`config.mk`:
```
export PLATFORM = ihp-sg13g2
export DESIGN_NAME = mod_segment_scheduler
export DESIGN_NICKNAME = d
export VERILOG_FILES = /design/src/rtl/mod_sched_pkg.sv /design/src/rtl/mod_settings_pkg.sv /design/src/rtl/mod_sched_divider.sv /design/src/rtl/mod_segment_scheduler.sv
export SDC_FILE = /design/constraint.sdc
export NUM_CORES = 1
export LEC_CHECK = 0
export ABC_AREA = 1
export BUFFER_PORTS_ARGS = -buffer_cell sg13g2_buf_2
export CAP_MARGIN = 20
export CORE_MARGIN = 22
export CORE_UTILIZATION = 30
export DETAILED_ROUTE_END_ITERATION = 10
export GPL_TIMING_DRIVEN = 0
export PLACE_DENSITY_LB_ADDON = 0.12
export SYNTH_ARGS = -nofsm -noshare
export SYNTH_HDL_FRONTEND = slang
export SYNTH_SLANG_ARGS = --single-unit
```
`constraint.sdc`:
```
create_clock -name CLK -period 9.35 [get_ports CLK]
set_input_delay 0.4675 -clock CLK [delete_from_list [all_inputs] [get_ports CLK]]
set_output_delay 0.4675 -clock CLK [all_outputs]
set_load 0.02 [all_outputs]
```
`src/rtl/mod_sched_pkg.sv`:
```
// -----------------------------------------------------------------------------
// mod_sched_pkg
//   Shared types and constants of the modulation segment scheduler.
//   - mod_sched_state_t : scheduler FSM states (RUN, PENDING, STOPPED)
//   - REP_INFINITE      : REP value meaning "loop forever"
//   - eff_div()         : maps a FREQ_DIV of 0 onto 1
// -----------------------------------------------------------------------------
package mod_sched_pkg;

  typedef enum logic [1:0] {
    RUN     = 2'd0,
    PENDING = 2'd1,
    STOPPED = 2'd2
  } mod_sched_state_t;

  localparam logic [31:0] REP_INFINITE = 32'hFFFF_FFFF;
  localparam int          IDX_W        = 15;

  function automatic logic [31:0] eff_div(input logic [31:0] div);
    return (div == 32'd0) ? 32'd1 : div;
  endfunction

endpackage

```
`src/rtl/mod_settings_pkg.sv`:
```
// -----------------------------------------------------------------------------
// mod_settings_pkg
//   Settings published by the controller for the two modulation segments.
//   UPDATE is a one-cycle strobe; all other fields are levels that are
//   sampled only on the UPDATE cycle.
//
//   CYCLE_x    : last sample index of segment x (length - 1)
//   FREQ_DIV_x : STEP divide ratio of segment x (0 behaves as 1)
//   REP_x      : loops after activation (32'hFFFF_FFFF = infinite, 0 = one loop)
// -----------------------------------------------------------------------------
package mod_settings_pkg;

  typedef struct packed {
    logic        UPDATE;
    logic        REQ_RD_SEGMENT;
    logic [14:0] CYCLE_0;
    logic [31:0] FREQ_DIV_0;
    logic [31:0] REP_0;
    logic [14:0] CYCLE_1;
    logic [31:0] FREQ_DIV_1;
    logic [31:0] REP_1;
  } mod_settings_t;

endpackage

```
`src/rtl/mod_sched_divider.sv`:
```
// -----------------------------------------------------------------------------
// mod_sched_divider
//   32-bit STEP divider. The count advances on every STEP and wraps to 0 when
//   it reaches div-1; that STEP produces the sample event sev (combinational,
//   the parent registers everything derived from it).
//
//   Ports:
//     clk   in   clock
//     rst   in   asynchronous active-high reset
//     clr   in   synchronous clear, wins over step
//     step  in   base sampling tick
//     div   in   effective divide ratio, always >= 1
//     sev   out  sample event, high during the STEP that completes division
// -----------------------------------------------------------------------------
module mod_sched_divider (
  input  logic        clk,
  input  logic        rst,
  input  logic        clr,
  input  logic        step,
  input  logic [31:0] div,
  output logic        sev
);

  logic [31:0] cnt;

  // ">=" rather than "==": after a same-segment UPDATE lowers the ratio the
  // count may already be past the new terminal value; it then wraps on the
  // next STEP instead of running through the full 32-bit range.
  assign sev = step && (cnt >= (div - 32'd1));

  always_ff @(posedge clk or posedge rst) begin
    if (rst) begin
      cnt <= '0;
    end else if (clr) begin
      cnt <= '0;
    end else if (step) begin
      cnt <= sev ? 32'd0 : (cnt + 32'd1);
    end
  end

endmodule

```
`src/rtl/mod_segment_scheduler.sv`:
```
// -----------------------------------------------------------------------------
// mod_segment_scheduler
//   Plays back one of two modulation segments: divides STEP by the active
//   segment's FREQ_DIV, walks IDX from 0 to CYCLE, counts loops against REP
//   and switches segment on request.
//
//   Build option MOD_SCHED_IMMEDIATE_SWITCH_EN:
//     undefined : a segment-changing UPDATE waits for the next loop boundary
//                 (PENDING state), or the next sample event when STOPPED.
//     defined   : a segment-changing UPDATE switches one cycle after the strobe.
//
//   Ports:
//     CLK           in   system clock
//     RST           in   asynchronous active-high reset
//     STEP          in   one-cycle base sampling tick
//     MOD_SETTINGS  in   segment configuration, UPDATE is a one-cycle strobe
//     IDX           out  current sample index in the active segment
//     SEGMENT       out  active segment
//     IDX_VALID     out  one-cycle pulse when IDX/SEGMENT advance or change
//     SWITCHED      out  one-cycle pulse on the cycle a switch takes effect
//     STOP          out  high while halted after a finite REP ran out
//     state_dbg     out  current FSM state
//
//   Interface semantics: there is no valid/ready handshake. STEP and UPDATE
//   are fire-and-forget strobes that are always accepted in the cycle they are
//   high; IDX_VALID is a pure strobe with no back-pressure. All outputs are
//   registered.
// -----------------------------------------------------------------------------
module mod_segment_scheduler
  import mod_sched_pkg::*;
  import mod_settings_pkg::*;
(
  input  logic                CLK,
  input  logic                RST,
  input  logic                STEP,
  input  mod_settings_t       MOD_SETTINGS,
  output logic [IDX_W-1:0]    IDX,
  output logic                SEGMENT,
  output logic                IDX_VALID,
  output logic                SWITCHED,
  output logic                STOP,
  output mod_sched_state_t    state_dbg
);

  // ---------------------------------------------------------------------------
  // State
  // ---------------------------------------------------------------------------
  mod_sched_state_t state;
  logic             pend_seg;   // segment to switch to
  logic             stop_sw;    // switch requested while STOPPED
  logic [31:0]      loop_cnt;

  // Latched per-segment parameters, indexed by segment number.
  logic [IDX_W-1:0] cyc_r [2];
  logic [31:0]      div_r [2];
  logic [31:0]      rep_r [2];

  logic [IDX_W-1:0] act_cyc;
  logic [31:0]      act_div;
  logic [31:0]      act_rep;
  logic             sev;

  assign act_cyc   = cyc_r[SEGMENT];
  assign act_div   = eff_div(div_r[SEGMENT]);
  assign act_rep   = rep_r[SEGMENT];
  assign state_dbg = state;

  // ---------------------------------------------------------------------------
  // Next-state signals
  // ---------------------------------------------------------------------------
  mod_sched_state_t n_state;
  logic             n_seg;
  logic             n_pend;
  logic             n_stop_sw;
  logic [IDX_W-1:0] n_idx;
  logic [31:0]      n_loop;
  logic             n_valid;
  logic             n_sw;
  logic             div_clr;
  logic             sw_now;
  logic             same_seg;
  logic             lat0;
  logic             lat1;
  logic [IDX_W-1:0] req_cyc;
  logic [IDX_W-1:0] n_cyc [2];
  logic [31:0]      n_div [2];
  logic [31:0]      n_rep [2];

  mod_sched_divider u_divider (
    .clk  (CLK),
    .rst  (RST),
    .clr  (div_clr),
    .step (STEP),
    .div  (act_div),
    .sev  (sev)
  );

  // The STEP/SEV part is evaluated first with the current parameters and
  // state; an UPDATE in the same cycle is then applied on top of that result.
  always_comb begin
    n_state   = state;
    n_seg     = SEGMENT;
    n_pend    = pend_seg;
    n_stop_sw = stop_sw;
    n_idx     = IDX;
    n_loop    = loop_cnt;
    n_valid   = 1'b0;
    n_sw      = 1'b0;
    div_clr   = 1'b0;
    sw_now    = 1'b0;
    same_seg  = 1'b0;
    lat0      = 1'b0;
    lat1      = 1'b0;
    req_cyc   = '0;
    n_cyc[0]  = cyc_r[0];
    n_cyc[1]  = cyc_r[1];
    n_div[0]  = div_r[0];
    n_div[1]  = div_r[1];
    n_rep[0]  = rep_r[0];
    n_rep[1]  = rep_r[1];

    // ---- sample event ----
    if (sev) begin
      if (state == STOPPED) begin
        // Halted: only a switch requested while stopped can wake us up.
        sw_now = stop_sw;
      end else if (IDX < act_cyc) begin
        n_idx   = IDX + 15'd1;
        n_valid = 1'b1;
      end else if (state == PENDING) begin
        // A pending switch beats STOPPED entry at the same boundary.
        sw_now = 1'b1;
      end else if ((act_rep != REP_INFINITE) && (loop_cnt == act_rep)) begin
        n_state = STOPPED;
        n_idx   = act_cyc;
      end else begin
        n_idx   = '0;
        n_loop  = loop_cnt + 32'd1;
        n_valid = 1'b1;
      end
    end

    if (sw_now) begin
      n_seg     = pend_seg;
      n_idx     = '0;
      n_loop    = '0;
      div_clr   = 1'b1;
      n_sw      = 1'b1;
      n_valid   = 1'b1;
      n_state   = RUN;
      n_stop_sw = 1'b0;
    end

    // ---- settings update ----
    if (MOD_SETTINGS.UPDATE) begin
      same_seg = (MOD_SETTINGS.REQ_RD_SEGMENT == n_seg);
      // The non-active segment is always re-latched; the active one only when
      // it is the one being requested.
      lat0     = (n_seg != 1'b0) || same_seg;
      lat1     = (n_seg != 1'b1) || same_seg;
      req_cyc  = MOD_SETTINGS.REQ_RD_SEGMENT ? MOD_SETTINGS.CYCLE_1
                                             : MOD_SETTINGS.CYCLE_0;
      if (lat0) begin
        n_cyc[0] = MOD_SETTINGS.CYCLE_0;
        n_div[0] = MOD_SETTINGS.FREQ_DIV_0;
        n_rep[0] = MOD_SETTINGS.REP_0;
      end
      if (lat1) begin
        n_cyc[1] = MOD_SETTINGS.CYCLE_1;
        n_div[1] = MOD_SETTINGS.FREQ_DIV_1;
        n_rep[1] = MOD_SETTINGS.REP_1;
      end

      if (same_seg) begin
        // Re-arm the active segment: also cancels any pending switch.
        n_loop    = '0;
        n_state   = RUN;
        n_stop_sw = 1'b0;
        if (n_idx > req_cyc) begin
          n_idx   = '0;
          n_valid = 1'b1;
        end
      end else begin
`ifdef MOD_SCHED_IMMEDIATE_SWITCH_EN
        n_seg     = MOD_SETTINGS.REQ_RD_SEGMENT;
        n_idx     = '0;
        n_loop    = '0;
        div_clr   = 1'b1;
        n_sw      = 1'b1;
        n_valid   = 1'b1;
        n_state   = RUN;
        n_stop_sw = 1'b0;
`else
        n_pend = MOD_SETTINGS.REQ_RD_SEGMENT;
        case (n_state)
          RUN:     n_state   = PENDING;
          PENDING: n_state   = PENDING;
          STOPPED: n_stop_sw = 1'b1;
          default: n_state   = RUN;
        endcase
`endif
      end
    end
  end

  // ---------------------------------------------------------------------------
  // Registers
  // ---------------------------------------------------------------------------
  always_ff @(posedge CLK or posedge RST) begin
    if (RST) begin
      state     <= RUN;
      SEGMENT   <= 1'b0;
      pend_seg  <= 1'b0;
      stop_sw   <= 1'b0;
      IDX       <= '0;
      loop_cnt  <= '0;
      IDX_VALID <= 1'b0;
      SWITCHED  <= 1'b0;
      STOP      <= 1'b0;
      cyc_r[0]  <= '0;
      div_r[0]  <= 32'd1;
      rep_r[0]  <= REP_INFINITE;
      cyc_r[1]  <= '0;
      div_r[1]  <= 32'd1;
      rep_r[1]  <= REP_INFINITE;
    end else begin
      state     <= n_state;
      SEGMENT   <= n_seg;
      pend_seg  <= n_pend;
      stop_sw   <= n_stop_sw;
      IDX       <= n_idx;
      loop_cnt  <= n_loop;
      IDX_VALID <= n_valid;
      SWITCHED  <= n_sw;
      STOP      <= (n_state == STOPPED);
      cyc_r[0]  <= n_cyc[0];
      div_r[0]  <= n_div[0];
      rep_r[0]  <= n_rep[0];
      cyc_r[1]  <= n_cyc[1];
      div_r[1]  <= n_div[1];
      rep_r[1]  <= n_rep[1];
    end
  end

endmodule

```
==> summary.txt, run 1 <==
Outcome
  • Status: finished, final reports clean

Floorplan
  • Core Region: 0.0832 mm^2
  • Die width: 334 um
  • # Taps: 0
  • Site Rows: 76
  • Die ar.: 0.111 mm^2
  • Initial core utilization: 30.3%
  • I/O pins: 184
  • Die Y-Extent: 334 um

Finish
  • Fraction of layout cells with a size suffix above 1: 14.3%
  • Antenna Cells: 0
  • Synth-to-Final Area Change: 17.1%
  • Fin area: between 0.02 and 0.03 mm^2
  • Nets: 2270

Clocking
  • Sink Count: 245
  • TritonCTS clock tree: built
  • Clk slew on worst S/H paths: around 0.030 ns
  • Root Buffer: buf_16
  • Htree depth: 3
  • Resize count post-CTS: 0
  • Setup Fix Bufs, Post-CTS: 0
  • Max Root-Sink Buffers: 3
  • CTS Buf Count: 40
  • Clock Latency Late Sink: 0.27 ns
  • Hold_buf cts: 0

Drt
  • Routed len/inst: between 30 and 40 um
  • DRC: 0
  • Via density: 5.92
  • Number of antenna-violating nets in the routed design: 0
  • Routed WL: around 70000 um
  • Initial DRC count: 441
  • DRT Pass-1 Iters: 4
  • DR vias: roughly 12000

Timing
  • Rel. slew slack: 80.6%
  • Fmax: roughly 150 MHz
  • Max-fanout violation count: 0
  • Final period util: between 60 and 70%
  • Setup TNS: 0 ns
  • Max Clock Skew: 0.00673 ns
  • Slew @ Worst Pin: between 0.4 and 0.5 ns
  • Setup WS post-layout: approximately 2.9 ns
  • Setup-failing EPs final: 0
  • Slew Limit Fails: 0
  • Min Tclk post-route: 6.49 ns
  • RSZ-0062 raised after global routing: false
  • Final hold vios: 0

Placed design
  • Detailed Place HPWL: around 56000 um
  • Dpl cell area: about 0.028 mm^2
  • I/O Buffers: about 180
  • Gp weighted congestion: around 0.52
  • Post-Place Setup Slack: about 2.6 ns

Critical path
  • Crit path kind: register to register
  • Worst setup EP type: register
  • R2r startpoint: SEGMENT
  • Stages on the worst setup path: 34
  • Worst-path maximum fanout: 8
  • CP max-delay cell: buf_1
  • CP bufs+invs: 21
  • Worst endpoint data arrival time: 6.62 ns
  • Slack of the worst reg-to-reg path: 2.86 ns
  • Worst R2R End: div_r[35]
  • Worst EP required: ~9.5 ns
  • Slowest stage delay, CP: between 0.3 and 0.4 ns
  • Setup crit start kind: register
  • Reg2reg path depth: 34
  • CP dominant cell by count: buf_1
  • Delay-heaviest family, CP: buffers and inverters

Synth
  • Post-synthesis register bit count: 245
  • Sequential area share after synthesis: 47.7%
  • Synth top area share: 47.7%
  • Synth Instances: 1776
  • Synth Cell Area: 0.0252 mm^2
  • Warnings from Yosys: 1
  • Ys flop type: dfrbpq_1
  • Synth Area per Inst: 14.2 um^2
  • Top-count cell post-synth: nand2_1
  • Main area contributors after synthesis: dfrbpq_1, nand2_1, nor2_1, inv_1, o21ai_1
  • Cell taking the most area after synthesis: dfrbpq_1
  • Count of different cell masters after synthesis: 38
  • Top cells by count, synth: nand2_1, dfrbpq_1, inv_1, nor2_1, o21ai_1
  • Syn Nets: 1939

GRT
  • Largest net degree at the start of global routing: 9
  • Grt total ovfl: 0
  • GRT Overall Usage: 7.99%
  • Vias in the first global route: 13200
  • Initial antenna violation count: 0
  • First-pass GRT wire length: 99700 um

Power and ir drop
  • VDD IR max: between 0.003 and 0.004 V
  • Leak: 3470 nW
  • Sw Share: 28.5%
  • Power, Total: 3.88 mW
  • Logic pwr share: 28.8%
  • Internal: 2.77 mW
  • Cell Pwr Density: 131 mW/mm^2
  • Clk pwr share: 25.5%
  • Switch Pwr: 1.11 mW
  • Register share of total power: 45.7%

Hold path
  • Worst hold path depth: 2
  • Hold EP: div_r[0]
  • HP Class: register to register
  • Worst hold start: div_r[0]

Run
  • # Max-Cap Violations: 0
-- metal layers --
| layer | vias to the layer above | global-route usage, % | wire length (um) |
|---|---|---|---|
| Metal5 | - | 0 | 15 |
| Metal4 | 2 | 0 | 846 |
| Metal3 | 157 | 13.3 | 31600 |
| Metal2 | 5747 | 19.3 | 36100 |
| Metal1 | 6574 | - | - |
-- cells in the final DEF, fill, tap and decap left out, types with 9 or more instances in the layout --
master and instances:
nand2b_1 45, nand4_1 21, mux2_1 58, inv_1 228, xnor2_1 37, nor2_1 220, nor4_1 18, nand3_1 38
o21ai_1 134, a21o_1 9, nor2_2 12, a21oi_1 113, buf_16 42, a22oi_1 15, nand2_1 346, nand2_2 26
buf_1 154, and2_1 12, nor2b_1 18, nor3_1 81, dfrbpq_1 245, buf_2 189, buf_4 9
-- cell families (layout without fill, tap and decap cells) --
group	after synthesis	after routing	share of synthesized area (%)
AOI/OAI and AO/OA	276	276	10.3
xor gates and xnor gates	40	40	2.31
buffers and inverters	301	632	7.83
DFF	245	245	47.7
muxes	58	58	4.18
and+or+nand+nor	856	856	27.7
-- final cells by class --
type                       instances  area (um^2)
sequential                       245        12000
clock buffer                      42         1880
multi-input combinational       1230        11200
inverter                         234         1320
timing repair buffer             289         2430
fill                            5529        53700
buffer                            67          653
-- worst max-delay path by stage --
stage,endpoint,from,slack [ns]
floorplan,IDX[0],RST,4.53
global route,cyc_r[21],SEGMENT,2.10
global placement,cyc_r[7],RST,2.27
detailed placement,cyc_r[21],SEGMENT,2.59
CTS,cyc_r[21],SEGMENT,2.57
finish,div_r[35],SEGMENT,2.86
-- power groups by stage --
stage	Combinational, mW	Clock [mW]	Sequential (mW)
3_5_place_dp	1.13	0	1.78
4_1_cts	1.14	0.998	1.77
2_1_floorplan	0.729	0	1.80
6_report	1.12	0.990	1.77
5_1_grt	1.26	1.04	1.79
3_3_place_gp	1.08	0	1.81
-- tightest hold or removal path, cell delays in order, from the launching register on --
cell and delay, ns:
dfrbpq_1 0.17, nand2_1 0.04, o21ai_1 0.04
-- state kept, by name (all words and copies together) (netlist names) --
| name | count |
|---|---|
| div_r | 64 |
| stop_sw | 1 |
| SWITCHED | 1 |
| IDX | 15 |
| state_dbg | 2 |
| rep_r | 64 |
| SEGMENT | 1 |
| STOP | 1 |
| loop_cnt | 32 |
| cyc_r | 30 |
| pend_seg | 1 |
| IDX_VALID | 1 |
| u_divider.cnt | 32 |
-- stage by stage --
step	instances	hold WS, ns	utilization (%)
3_3_place_gp	1957	0.277	32.3
2_1_floorplan	1776	0.266	-
5_1_grt	2107	0.290	35.5
6_report	2107	0.286	35.5
4_1_cts	2107	0.289	35.5
3_5_place_dp	2065	0.282	33.2
Note: power is estimated with default switching activity, not from simulation.
==> inputs of run 2 (changes only) <==
- clock period: 9.35 -> 5.95 ns (I/O delays scaled with it)
==> run 2 against run 1 <==
Against the previous run:
- first-iteration DRC count increased by 2.3%
- final cell count increased by 0.14%
- maximum frequency increased by 19%
- clock skew about the same
- worst setup slack got worse by 2.4 ns
- sequential power increased by 57%
- global-route usage unchanged
- combinational power increased by 58%
- core utilization increased by 0.11 points
- sequential cell count unchanged
- register-to-register slack got worse by 2.4 ns
- critical path type unchanged
- critical endpoint is now IDX[12]
==> summary.txt, run 2 (same netlist as run 1, synthesis figures left out) <==
Critical path
  • Worst-path maximum fanout: 8 (unchanged)
  • Worst EP required: 6.08 ns (was 9.49 ns)
  • CP dominant cell by count: nor2_1 (was buf_1)
  • Crit path kind: register to register (unchanged)
  • Setup crit start kind: register (unchanged)
  • CP max-delay cell: dfrbpq_1 (was buf_1)
  • Worst setup EP type: register (unchanged)
  • Worst endpoint data arrival time: 5.60 ns (was 6.62 ns)
  • Slowest stage delay, CP: 0.23 ns (was 0.36 ns)

Clocking
  • Max Root-Sink Buffers: 3 (unchanged)
  • Clock Latency Late Sink: 0.27 ns (about the same)
  • Clk slew on worst S/H paths: 0.03 ns (about the same)
  • Hold_buf cts: 0 (unchanged)
  • CTS Buf Count: 40 (unchanged)
  • Sink Count: 245 (unchanged)
  • TritonCTS clock tree: built (unchanged)
  • Root Buffer: buf_16 (unchanged)
  • Htree depth: 3 (unchanged)

Timing
  • Fmax: 183 MHz (was 154 MHz)
  • Max-fanout violation count: 0 (unchanged)
  • Rel. slew slack: 85.5% (was 80.6%)
  • Final hold vios: 0 (unchanged)
  • Min Tclk post-route: 5.47 ns (was 6.49 ns)
  • Slew Limit Fails: 0 (unchanged)
  • Setup-failing EPs final: 0 (unchanged)
  • Final Hold Slack: 0.169 ns (was 0.286 ns)
  • Final period util: 91.9% (was 69.4%)
  • Slew @ Worst Pin: 0.363 ns (was 0.488 ns)
  • Setup WS post-layout: 0.482 ns (was 2.86 ns)
  • Max Clock Skew: 0.00655 ns (was 0.00673 ns)

Drt
  • Number of antenna-violating nets in the routed design: 0 (unchanged)
  • Routed len/inst: 32.5 um (about the same)
  • Via density: 5.94 (was 5.92)
  • DR vias: 12500 (about the same)
  • DRT Pass-1 Iters: 4 (unchanged)
  • Initial DRC count: 451 (was 441)
  • Routed WL: 68700 um (was 68600 um)
  • DRC: 0 (unchanged)

GRT
  • Largest net degree at the start of global routing: 9 (unchanged)
  • Initial antenna violation count: 0 (unchanged)
  • Vias in the first global route: 13200 (about the same)
  • Grt total ovfl: 0 (unchanged)
  • GRT Overall Usage: 7.99% (unchanged)
  • First-pass GRT wire length: 99700 um (about the same)

Finish
  • Final Non-Filler Cells: 2110 (was 2107)
  • Fraction of layout cells with a size suffix above 1: 15.3% (was 14.3%)
  • Antenna Cells: 0 (unchanged)
  • Top Registers: div_r: 64 flops, rep_r: 64 flops (unchanged)
  • Fin area: 0.0296 mm^2 (was 0.0295 mm^2)
  • Commonest non-fill, non-tap cells in the layout: nand2_1, dfrbpq_1, inv_1 (unchanged)
  • Synth-to-Final Area Change: 17.5% (was 17.1%)
  • Commonest non-fill, non-tap cell in the layout: nand2_1 (unchanged)
  • Nets: 2273 (was 2270)
  • Filler cells: 5529 (unchanged)

Placed design
  • Post-Place Setup Slack: -0.813 ns (was 2.59 ns)
  • Gp weighted congestion: 0.522 (unchanged)
  • Detailed Place HPWL: 56200 um (unchanged)
  • I/O Buffers: 181 (unchanged)
  • Dpl cell area: 0.0276 mm^2 (unchanged)
  • # placed instances: 2065 (unchanged)

Floorplan
  • I/O pins: 184 (unchanged)
  • Die Y-Extent: 334 um (unchanged)
  • Core Region: 0.0832 mm^2 (unchanged)
  • Site Rows: 76 (unchanged)
  • Die ar.: 0.111 mm^2 (unchanged)
  • Die width: 334 um (unchanged)
  • Initial core utilization: 30.3% (unchanged)
  • # Taps: 0 (unchanged)

Hold path
  • HP Class: primary input to register (was register to register)

Run
  • # Max-Cap Violations: 0 (unchanged)

Power and ir drop
  • Cell Pwr Density: 206 mW/mm^2 (was 131 mW/mm^2)
  • Leak: 3470 nW (about the same)
  • VDD IR max: 0.00628 V (was 0.00386 V)

Outcome
  • Status: finished, final reports clean (unchanged)
-- run 2: what timing repair did --
item,in CTS,in global routing
resized for setup,7,19
setup endpoints to repair,162,143
setup buffers,0,3
pin swaps,0,2
-- run 2: final cells by class --
class / count / area [um^2] / share of cell area, %
Timing Repair Buffer: 292 / 2510 / 8.48
Sequential cell: 245 / 12000 / 40.6
Multi-Input combinational cell: 1230 / 11200 / 37.9
Inverter: 234 / 1320 / 4.46
Clock buffer: 42 / 1880 / 6.37
Buffer: 67 / 653 / 2.21
-- run 2: through the flow --
stage / TNS [ns] / total power, mW / utilization (%)
2_1_floorplan: 0 / 3.97 / -
3_3_place_gp: -207.53 / 4.54 / 32.3
3_5_place_dp: -62.52 / 4.57 / 33.2
4_1_cts: 0 / 6.14 / 35.5
5_1_grt: -0.0143 / 6.42 / 35.6
6_report: 0 / 6.10 / 35.6
-- run 2: critical path: cells and delay by family, from the launching register on --
family | cells | cell delay, ns
AOI/OAI and AO/OA | 1 | 0.13
buffers and inverters | 15 | 1.95
DFF | 1 | 0.23
and+or+nand+nor | 31 | 3.03
-- run 2: worst paths after layout --
check / startpoint / end / slack [ns] / depth (start not counted)
worst min register to register: div_r[0] / div_r[0] / 0.29 / 2
worst min-delay path: MOD_SETTINGS[80] / rep_r[33] / 0.17 / 2
worst max-delay path: SEGMENT / IDX[12] / 0.48 / 47
max in group asynchronous: RST / div_r[2] / 4.58 / 7
min in group asynchronous: RST / div_r[49] / 0.69 / 4
worst max register to register: SEGMENT / IDX[12] / 0.48 / 47
-- run 2: where the power goes --
part	internal (mW)	switching, mW
registers	2.66	0.117
logic	0.680	1.09
clock network	1.02	0.535
-- run 2: per-layer routing --
metal / up-vias / GRT usage (%) / routed length (um)
Metal5: - / 0 / 0
Metal1: 6581 / - / -
Metal3: 160 / 13.3 / 31700
Metal2: 5786 / 19.3 / 35800
Metal4: 0 / 0 / 1210
